`src/rtl/led_scheduler.sv`:
```
// led_scheduler: round-robin 3-channel display scheduler with a
// prescaled scan strobe and a 16-bit to 4-digit BCD converter.
// Ports: clk, rst (async, active high); req[2:0] channel requests;
// num0..num2 channel values; scan_tick digit strobe; sel channel shown;
// bcd four BCD digits; blank no channel shown; busy conversion running.
module led_scheduler #(
  parameter int SCAN_DIV    = 50000,
  parameter int DWELL_TICKS = 1000
) (
  input  logic        clk,
  input  logic        rst,
  input  logic [2:0]  req,
  input  logic [15:0] num0,
  input  logic [15:0] num1,
  input  logic [15:0] num2,
  output logic        scan_tick,
  output logic [1:0]  sel,
  output logic [15:0] bcd,
  output logic        blank,
  output logic        busy
);

  localparam int PW = (SCAN_DIV > 2) ? $clog2(SCAN_DIV) : 1;
  localparam int DW = (DWELL_TICKS > 1) ? $clog2(DWELL_TICKS) : 1;
  localparam logic [PW-1:0] PRESC_MAX = PW'(SCAN_DIV - 1);
  localparam logic [DW-1:0] DWELL_MAX = DW'(DWELL_TICKS - 1);

  typedef enum logic [1:0] {
    IDLE  = 2'd0,
    SHIFT = 2'd1,
    DONE  = 2'd2
  } state_t;

  logic [PW-1:0] presc_q, presc_d;
  logic [DW-1:0] dwell_q, dwell_d;
  logic [1:0]    sel_q, sel_d;
  logic          blank_q, blank_d;
  logic [15:0]   bcd_q, bcd_d;
  logic [31:0]   work_q, work_d;
  logic [4:0]    cnt_q, cnt_d;
  logic          pend_q, pend_d;
  state_t        st_q, st_d;

  logic        expiry;
  logic        adv;
  logic        sel_chg;
  logic        trig;
  logic [1:0]  c1, c2, found;
  logic [15:0] num_sel, num_sat;

  function automatic logic [1:0] inc3(input logic [1:0] s);
    return (s == 2'd2) ? 2'd0 : s + 2'd1;
  endfunction

  // One double-dabble step: fix up BCD nibbles, then shift.
  function automatic logic [31:0] dabble(input logic [31:0] w);
    logic [31:0] t;
    t = w;
    for (int i = 0; i < 4; i++) begin
      if (t[16+4*i +: 4] >= 4'd5)
        t[16+4*i +: 4] = t[16+4*i +: 4] + 4'd3;
    end
    return {t[30:0], 1'b0};
  endfunction

  assign scan_tick = (presc_q == PRESC_MAX);
  assign expiry    = scan_tick && (dwell_q == DWELL_MAX);

  assign c1 = inc3(sel_q);
  assign c2 = inc3(c1);

  // Search sel+1, sel+2, then sel itself; hold if nothing requests.
  always_comb begin
    found = sel_q;
    if (req[c1])
      found = c1;
    else if (req[c2])
      found = c2;
  end

  // Leave early if the shown channel dropped its request.
  assign adv     = expiry || (!req[sel_q] && (req != 3'b000));
  assign sel_d   = adv ? found : sel_q;
  assign sel_chg = (sel_d != sel_q);
  assign blank_d = ~req[sel_q];
  assign trig    = sel_chg || (scan_tick && !blank_q);

  assign presc_d = scan_tick ? '0 : presc_q + 1'b1;

  always_comb begin
    dwell_d = dwell_q;
    if (sel_chg || expiry)
      dwell_d = '0;
    else if (scan_tick)
      dwell_d = dwell_q + 1'b1;
  end

  // Capture uses the channel being selected on this edge.
  always_comb begin
    unique case (sel_d)
      2'd0:    num_sel = num0;
      2'd1:    num_sel = num1;
      default: num_sel = num2;
    endcase
  end

  assign num_sat = (num_sel > 16'd9999) ? 16'd9999 : num_sel;

  always_comb begin
    st_d   = st_q;
    work_d = work_q;
    cnt_d  = cnt_q;
    pend_d = pend_q;
    bcd_d  = bcd_q;
    unique case (st_q)
      IDLE: begin
        if (trig || pend_q) begin
          work_d = {16'd0, num_sat};
          cnt_d  = 5'd0;
          pend_d = 1'b0;
          st_d   = SHIFT;
        end
      end
      SHIFT: begin
        if (trig)
          pend_d = 1'b1;
        if (cnt_q == 5'd16) begin
          st_d = DONE;
        end else begin
          work_d = dabble(work_q);
          cnt_d  = cnt_q + 5'd1;
        end
      end
      DONE: begin
        if (trig)
          pend_d = 1'b1;
        bcd_d = work_q[31:16];
        st_d  = IDLE;
      end
      default: st_d = IDLE;
    endcase
  end

  always_ff @(posedge clk or posedge rst) begin
    if (rst) begin
      presc_q <= '0;
      dwell_q <= '0;
      sel_q   <= 2'd0;
      blank_q <= 1'b1;
      bcd_q   <= 16'd0;
      work_q  <= 32'd0;
      cnt_q   <= 5'd0;
      pend_q  <= 1'b0;
      st_q    <= IDLE;
    end else begin
      presc_q <= presc_d;
      dwell_q <= dwell_d;
      sel_q   <= sel_d;
      blank_q <= blank_d;
      bcd_q   <= bcd_d;
      work_q  <= work_d;
      cnt_q   <= cnt_d;
      pend_q  <= pend_d;
      st_q    <= st_d;
    end
  end

  assign sel   = sel_q;
  assign blank = blank_q;
  assign bcd   = bcd_q;
  assign busy  = (st_q != IDLE);

endmodule

```
`config.mk`:
```
export PLATFORM = asap7
export DESIGN_NAME = led_scheduler
export DESIGN_NICKNAME = d
export VERILOG_FILES = /design/src/rtl/led_scheduler.sv
export SDC_FILE = /design/constraint.sdc
export NUM_CORES = 1
export LEC_CHECK = 0
export CAP_MARGIN = 20
export CORE_ASPECT_RATIO = 1.75
export CORE_MARGIN = 1
export CORE_UTILIZATION = 40
export CORNER = BC
export CTS_BUF_LIST = BUFx4_ASAP7_75t_R BUFx8_ASAP7_75t_R BUFx16f_ASAP7_75t_R
export DETAILED_ROUTE_END_ITERATION = 16
export DONT_BUFFER_PORTS = 1
export HOLD_SLACK_MARGIN = 2.0
export PLACE_DENSITY = 0.67
export SYNTH_ARGS = -nofsm -noshare
export SYNTH_HDL_FRONTEND = slang
export SYNTH_SLANG_ARGS = --single-unit
```
`constraint.sdc`:
```
# times in ps, capacitances in fF
create_clock -name clk -period 334 [get_ports clk]
set_input_delay 33.4 -clock clk [delete_from_list [all_inputs] [get_ports clk]]
set_output_delay 33.4 -clock clk [all_outputs]
set_load 1 [all_outputs]
```
==> flow_summary.yaml, run 1 <==
timing:
  tightest_slew_ps: 130
  layout_setup_ws_ps: 4.20
  finalHoldViolCount: 0
  max_freq_ghz: 3.03
  hold_slack_ps: 10.1
  skew_ps: 3.86
  finalSetupViolCount: 0
  period_share: 0.987
  slew_viol_final: 0
  tns_ps: 0
  relSlewSlack: 0.593
  period_needed_ps: 330
detailed_routing:
  first_pass_iters: 4
  drc_errors: 0
  totalWireLength_um: 1620
  via_per_inst: 6.81
  wl_per_cell_um: 2.05
  ant_nets: 0
  detail_route.iter0.violations: 148
  num_vias: 5397
place:
  dp_slack_ps: 3.51
  dp_hpwl_um: 1250
  post-place-cells: 761
  placed_area_um2: 84.4
  io_buffers: 0
  gp_congestion: 0.616
die:
  die_y_um: 20.2
  initial_core_util: 0.404
  rows: 67
  die_w_um: 12.4
  coreArea_um2: 188
  io_pins: 74
  dieArea_um2: 251
synth:
  ys_types: 41
  syn_area_um2: 75.8
  yosys_warnings: 1
  synth_ff_type: "DFFASRHQNx1"
  synth-seq-area-share: 0.425
  post_synth.cell_area_avg_um2: 0.142
  ys_seq_elements: 85
  syn_inst: 533
  postSynth.asyncResetShare: 1.00
worst_setup_path:
  rr_worst_depth: 9
  r2r_start: "presc_q[1]$_DFF_PP0_"
  cp-startpoint: "presc_q[1]$_DFF_PP0_"
  worstReg2RegEnd: "dwell_q[9]$_DFFE_PP0P_"
  cpMostUsedCell: "OR4x1"
  rrSetupSlack_ps: 4
  cp_data_arrival_time_ps: 364
  endpoint_kind: "register"
  cp_slowest_stage_delay_ps: 49
  cp_cell_sequence: "OR4x1, OR5x2, OR3x2, AO21x2, OA21x2, OR4x1, OR2x2, XOR2x2, AND2x2"
  crit_end: "dwell_q[9]$_DFFE_PP0P_"
  cpMaxStageDelayCell: "OR5x2"
  cp.required_ps: 369
  criticalPathCategory: "register to register"
  worstSetupStartpointType: "register"
  path_max_fanout: 7
clock_tree:
  clk_pin_slew_ps: 21
  cts_tree: "done"
  clk_latency_ps: 49
  cts.path.max_buffers: 2
  h-tree-depth: 3
  cts.sinks: 85
  numCtsBuffers: 9
  cts-root-buf: "BUFx4"
pwr:
  peakVddDrop_v: 0.00725
  netSwitchingPower_uw: 694
  p_sw_frac: 0.410
  power_frac_comb: 0.530
  p_per_area_nw_per_um2: 19300
  intPower_uw: 998
  p_clk_frac: 0.137
  seqPwrFrac: 0.333
  power.leakage_nw: 44.9
finish:
  fin_nets: 706
  final_cells: 792
  diodes: 0
  design_area_um2: 87.7
  drive_gt1_frac: 0.290
  syn_to_final_growth_pct: 15.8
global_routing:
  grt_overflow: 0
  grt_pass1_wl_um: 2540
  grt.total_usage: 0.0792
  grt_pass1_vias: 5171
  grt_max_degree: 36
min_path:
  hold_path.class: "input port to async pin"
run:
  cap_violations: 0
run_status:
  run_status: "finished clean"
cell usage after synthesis (all sizes together), types with 21 or more instances:
cell	number	area share
OR3	44	0.051
INV	62	0.037
NAND2	31	0.037
OAI21	21	0.032
OA21	39	0.053
AO21	36	0.042
DFFASRHQN	85	0.43
AND2	26	0.031
AND3	42	0.048
BUF	25	0.028
cells by family (layout without fill, tap and decap cells):
kind of cell,Yosys count,in the layout,share of synthesized area
xor+xnor,20,20,0.0423
compound gates,145,146,0.228
buf+inv,87,127,0.0646
simple gates,195,195,0.239
flops,85,85,0.425
other cells,1,85,0.000577
layout by cell type, fill, tap and decap left out, types with 3 or more instances in the layout:
cell type,instances
AO221x1,6
AOI211x1,6
NAND2x1,30
AND3x1,42
OA31x2,11
OAI21x1,21
INVx3,3
XOR2x2,6
OR5x1,5
OR2x2,8
BUFx4,11
AO21x2,3
OR4x1,14
OA21x2,39
AND2x2,25
OR3x1,43
TIEHIx1,85
NOR2x1,13
OAI22x1,3
AOI21x1,8
BUFx3,43
INVx1,59
AND4x1,5
XNOR2x2,14
DFFASRHQNx1,85
OA211x2,5
AO21x1,34
AO32x1,3
AO22x1,3
worst max-delay path, delay by kind of cell (launching register included):
kind	cells	cell delay, ps
compound gates	2	46
xor+xnor	1	24
flops	1	46
simple gates	6	197
how the worst min path moves through the flow:
stage | from | to
6_report | rst | cnt_q[0]$_DFFE_PP0P_
5_1_grt | req[2] | blank$_DFF_PP1_
4_1_cts | req[0] | blank$_DFF_PP1_
3_5_place_dp | work_q[14]$_DFFE_PP0P_ | work_q[14]$_DFFE_PP0P_
3_3_place_gp | work_q[15]$_DFFE_PP0P_ | work_q[15]$_DFFE_PP0P_
2_1_floorplan | work_q[14]$_DFFE_PP0P_ | work_q[14]$_DFFE_PP0P_
per-layer routing:
| layer | track usage | routed length, µm | vias to the layer above |
|---|---|---|---|
| M7 | 0 | 0 | - |
| M1 | - | - | 2019 |
| M6 | 0 | 0 | 0 |
| M2 | 0.143 | 491 | 3045 |
| M3 | 0.191 | 962 | 285 |
| M4 | 0.0240 | 121 | 48 |
| M5 | 0.0210 | 47 | 0 |
cell type report:
cell class                 count  area (µm²)
clock buffer                  11        1.20
clock inverter                 5       0.408
fill                         927        99.8
inverter                      62        2.84
multi-input combinational    361        38.9
sequential                    85        32.2
tap                          134        3.91
tie                           85        3.72
timing repair buffer          49        4.53
repair_timing:
action                                  CTS  global route
setup buffers                             3             8
endpoints found under the hold margin    32             1
pin swaps                                 0             7
endpoints found under the setup margin    3            16
gates cloned                              0             2
hold buffers                              1             1
resized for setup                         2            10
registers in the layout (all words and copies together), names as in the netlist:
signal and count:
sel 2, bcd 16, presc_q 16, blank 1, dwell_q 10, pend_q 1, cnt_q 5, st_q 2
work_q 32
through the flow:
| step | power, mW | util |
|---|---|---|
| after floorplan | 1.36 | - |
| after global placement | 1.43 | 0.450 |
| after detailed placement | 1.44 | 0.450 |
| after CTS | 1.67 | 0.461 |
| after global routing | 1.76 | 0.468 |
| final | 1.69 | 0.468 |
power by group through the flow:
stage / registers [mW] / logic [mW] / clock network (mW)
floorplan: 0.552 / 0.812 / 0
finish: 0.564 / 0.897 / 0.232
CTS: 0.565 / 0.873 / 0.233
global route: 0.571 / 0.940 / 0.245
global placement: 0.571 / 0.854 / 0
detailed placement: 0.574 / 0.868 / 0
(Power assumes the default switching activity.)
==> inputs of run 2 (changes only) <==
- CORE_UTILIZATION: 40 -> 50
- PLACE_DENSITY: 0.67 -> 0.78
==> run 2 against run 1 <==
Core utilization rose by 11 points. Clock power fell by 9.5%. Count of clock-buffer cells in the layout fell by 2. Total power fell by 1.5%. Wire length fell by 4.9%. Via count fell by 0.54%. Design area fell by 1.7%. Worst setup slack improved by 0.98 ps. Non-clock buffer count fell by 10. Combinational power fell by 0.7%. Register-to-register slack barely moved.
==> flow_summary.yaml, run 2 (synthesis gave the netlist of run 1 again) <==
pwr:
  power.leakage_nw: 43.7
  p_per_area_nw_per_um2: 19300
  peakVddDrop_v: 0.00522
  fin_total_pwr_mw: 1.67
global_routing:
  grt.total_usage: 0.0896
  grt_overflow: 0
  grt_max_degree: 57
  grt_pass1_wl_um: 2410
  grt_pass1_vias: 5048
min_path:
  hold_path.class: "input port to async pin"
worst_setup_path:
  path_max_fanout: 18
  cp.required_ps: 368
  rrSetupSlack_ps: 5
  r2r_start: "presc_q[1]$_DFF_PP0_"
  worstReg2RegEnd: "work_q[1]$_DFFE_PP0P_"
  cp_data_arrival_time_ps: 363
  rr_worst_depth: 10
  criticalPathCategory: "register to register"
  endpoint_kind: "register"
  worstSetupStartpointType: "register"
die:
  die_w_um: 11.3
  coreArea_um2: 150
  dieArea_um2: 207
  initial_core_util: 0.507
  io_pins: 74
  die_y_um: 18.3
  rows: 60
timing:
  relSlewSlack: 0.660
  finalHoldViolCount: 0
  period_needed_ps: 329
  slew_viol_final: 0
  period_share: 0.984
  hold_slack_ps: 0.541
  finalSetupViolCount: 0
  max_freq_ghz: 3.04
  skew_ps: 3.58
  grt_setup_unrepaired: "true"
  tightest_slew_ps: 109
place:
  gp_congestion: 0.573
  dp_hpwl_um: 1180
  io_buffers: 0
clock_tree:
  cts.path.max_buffers: 2
  clk_pin_slew_ps: 20
  h-tree-depth: 3
  cts_tree: "done"
  cts-root-buf: "BUFx4"
  numCtsBuffers: 9
  cts.sinks: 85
  clk_latency_ps: 48
detailed_routing:
  ant_nets: 0
  detail_route.iter0.violations: 103
  num_vias: 5368
  first_pass_iters: 4
  drc_errors: 0
  totalWireLength_um: 1540
  wl_per_cell_um: 2.01
  via_per_inst: 7.00
finish:
  mostFrequentLayoutCells: "DFFASRHQNx1 (85), TIEHIx1 (85), INVx1 (59)"
  fillers: 731
  syn_to_final_growth_pct: 13.8
  diodes: 0
  largest_reg_flops: 32
  drive_gt1_frac: 0.280
  fin_nets: 696
  regMostFlops: "work_q"
run_status:
  run_status: "finished clean"
run:
  cap_violations: 0
-- run 2: changes by cell type in the layout (fill, tap and decap cells not counted), sizes merged --
cell / delta
BUF: -12
INV: +1
-- run 2: worst max-delay path by stage --
stage | startpoint | endpoint | cells after the start
final | presc_q[1]$_DFF_PP0_ | work_q[1]$_DFFE_PP0P_ | 10
after global routing | presc_q[1]$_DFF_PP0_ | work_q[29]$_DFFE_PP0P_ | 10
after CTS | presc_q[3]$_DFF_PP0_ | work_q[7]$_DFFE_PP0P_ | 9
after detailed placement | presc_q[3]$_DFF_PP0_ | work_q[7]$_DFFE_PP0P_ | 9
after global placement | presc_q[3]$_DFF_PP0_ | work_q[7]$_DFFE_PP0P_ | 9
after floorplan | presc_q[0]$_DFF_PP0_ | work_q[1]$_DFFE_PP0P_ | 10
-- run 2: per-stage QoR --
step	std cells	cell area [µm²]	setup TNS, ps	utilization	setup WS, ps
global route	767	86.3	-1.66	0.577	-0.939
finish	767	86.3	0	0.577	5.19
global placement	742	83.6	0	0.559	13.3
CTS	760	85.3	0	0.570	4.84
detailed placement	742	83.6	0	0.559	10.1
floorplan	617	79.5	0	-	1.25
-- run 2: metal layers --
layer  GRT usage  wire length [µm]  share of wire
M3         0.214               910           0.59
M6             0                 0              0
M4        0.0247               151          0.098
M5        0.0223                39          0.025
M7             0                 0              0
M2         0.169               441           0.29
-- run 2: worst max-delay path, stage by stage (launching register included) --
cell and delay, ps:
DFFASRHQNx1 45, OR4x1 33, OR5x2 51, OR4x1 29
OA21x2 16, AND2x4 19, INVx6 12, OA31x2 27
AND5x2 31, AO211x2 25, OA211x2 20
-- run 2: report_power, final --
group	switching (mW)	internal, mW
sequential	0.0985	0.468
combinational	0.460	0.431
clock	0.135	0.0749
total	0.694	0.973
-- run 2: cell type report --
class | count | area (µm²) | area share
multi-input combinational | 361 | 38.9 | 0.451
sequential | 85 | 32.2 | 0.374
tie | 85 | 3.72 | 0.0431
timing repair buffer | 39 | 3.67 | 0.0426
tap | 120 | 3.50 | 0.0406
inverter | 62 | 2.83 | 0.0328
clock buffer | 9 | 0.919 | 0.0106
clock inverter | 6 | 0.481 | 0.00558
-- run 2: timing repair --
action | 4_1_cts | 5_1_grt
endpoints found under the setup margin | 0 | 10
hold endpoints to repair | 30 | 0
resized for setup | 0 | 11
hold buffers | 3 | 0
setup buffers | 0 | 5
==> inputs of run 3 (changes only) <==
- CORE_ASPECT_RATIO: 1.75 -> 0.6
- GPL_TIMING_DRIVEN: default -> 0
- PLACE_DENSITY: 0.78 -> 0.76
- clock period: 334 -> 379 ps (I/O delays scaled with it)
==> run 3 against run 2 <==
Register-to-register slack better by 7 ps. Clock power down 4%. Via count decreased by 0.19%. Critical path depth grew 1. First-iteration DRC count increased by 14%. Sequential cell count unchanged. Total power shrank 11%. Design area decreased by 2.4%. Highest routed layer is now M6. Sequential power shrank 14%. Worst setup slack better by 6.8 ps.
==> flow_summary.yaml, run 3 (synthesis gave the netlist of run 1 again) <==
timing:
  grt_setup_unrepaired: "false"
  slew_viol_final: 0
  relSlewSlack: 0.750
  finalSetupViolCount: 0
  tightest_slew_ps: 80.1
  period_needed_ps: 367
  period_share: 0.968
  finalHoldViolCount: 0
  max_freq_ghz: 2.72
  layout_setup_ws_ps: 12.0
  hold_slack_ps: 2.48
  tns_ps: 0
  skew_ps: 4.59
die:
  io_pins: 74
  die_y_um: 11.5
  initial_core_util: 0.507
  dieArea_um2: 206
  die_w_um: 17.9
  rows: 35
  coreArea_um2: 150
global_routing:
  grt_max_degree: 42
  grt.total_usage: 0.0897
  grt_pass1_vias: 4843
  grt_pass1_wl_um: 2440
  grt_overflow: 0
pwr:
  fin_total_pwr_mw: 1.48
  p_per_area_nw_per_um2: 17600
  power.leakage_nw: 41.7
  peakVddDrop_v: 0.00599
place:
  placed_area_um2: 82.2
  gp_congestion: 0.590
  post-place-cells: 689
  io_buffers: 0
  dp_hpwl_um: 1150
  dp_slack_ps: 15.9
finish:
  syn_to_final_growth_pct: 11.1
  fin_util: 0.563
  final_cells: 708
  drive_gt1_frac: 0.262
  design_area_um2: 84.2
  mostFrequentLayoutCells: "DFFASRHQNx1 (85), TIEHIx1 (85), INVx1 (59)"
  regMostFlops: "work_q"
  fin_nets: 686
  diodes: 0
  largest_reg_flops: 32
worst_setup_path:
  path_max_fanout: 10
  cpMaxStageDelayCell: "DFFASRHQNx1"
  endpoint_kind: "register"
  path_delay_family: "simple AND/OR/NAND/NOR gates"
  cp_slowest_stage_delay_ps: 54
  cp_data_arrival_time_ps: 402
  cp_cell_sequence: "OR4x1, OR5x2, NOR3x1, AOI211x1, AND2x4, INVx4, BUFx3, OA31x2, OA21x2, AO211x2, OA211x2"
  worst-path-buf-inv: 2
  criticalPathCategory: "register to register"
  worstSetupStartpointType: "register"
  cp.required_ps: 414
detailed_routing:
  wl_per_cell_um: 2.11
  num_vias: 5358
  ant_nets: 0
  via_per_inst: 7.57
  totalWireLength_um: 1500
  drc_errors: 0
  detail_route.iter0.violations: 117
  first_pass_iters: 4
clock_tree:
  h-tree-depth: 3
  cts_resized: 0
  cts.path.max_buffers: 2
  cts.sinks: 85
  numCtsBuffers: 9
  cts-root-buf: "BUFx4"
  cts_tree: "done"
  clk_latency_ps: 50
  clk_pin_slew_ps: 22
run:
  cap_violations: 0
min_path:
  hold_path.class: "input port to async pin"
run_status:
  run_status: "finished clean"
-- run 3: final cells by class --
cell class | count | area (µm²)
plain buffers | 25 | 2.13
clock buffers | 10 | 1.02
clock inverters | 6 | 0.773
fillers | 757 | 65.3
inverters | 62 | 2.78
multi-input cells | 360 | 38.6
flip-flops and latches | 85 | 32.2
well taps | 70 | 2.04
tie cells | 85 | 3.72
repair buffers | 5 | 0.889
-- run 3: worst register-to-register path: stages, from the launching register on --
cell and delay (ps):
DFFASRHQNx1 54, OR4x1 41, OR5x2 52, NOR3x1 25, AOI211x1 27, AND2x4 25, INVx4 12, BUFx3 24
OA31x2 31, OA21x2 20, AO211x2 22, OA211x2 21
-- run 3: path summary, 6_finish.rpt --
path,startpoint,end,slack (ps),depth (start not counted)
max in group asynchronous,rst,blank$_DFF_PP1_,281,4
hold / removal,rst,bcd[0]$_DFFE_PP0P_,2,2
hold reg to reg,work_q[14]$_DFFE_PP0P_,work_q[14]$_DFFE_PP0P_,38,1
setup / recovery,presc_q[1]$_DFF_PP0_,work_q[1]$_DFFE_PP0P_,12,11
min in group clk,req[1],blank$_DFF_PP1_,15,3
setup reg to reg,presc_q[1]$_DFF_PP0_,work_q[1]$_DFFE_PP0P_,12,11
-- run 3: routing by layer --
layer	GRT usage	wire length [µm]	vias up
M1	-	-	1978
M2	0.228	596	2973
M3	0.160	663	366
M4	0.0412	203	39
M5	0.0127	29	2
M6	0	2	0
M7	0	0	-
-- run 3: power breakdown --
| part | total (mW) | switching [mW] | internal [mW] |
|---|---|---|---|
| logic | 0.795 | 0.417 | 0.378 |
| clock network | 0.202 | 0.128 | 0.0746 |
| registers | 0.486 | 0.0740 | 0.412 |
-- run 3: repair_timing --
| item | 4_1_cts | 5_1_grt |
|---|---|---|
| hold buffers | 1 | 0 |
| endpoints found under the setup margin | 0 | 7 |
| setup buffers | 0 | 2 |
| endpoints found under the hold margin | 21 | 0 |
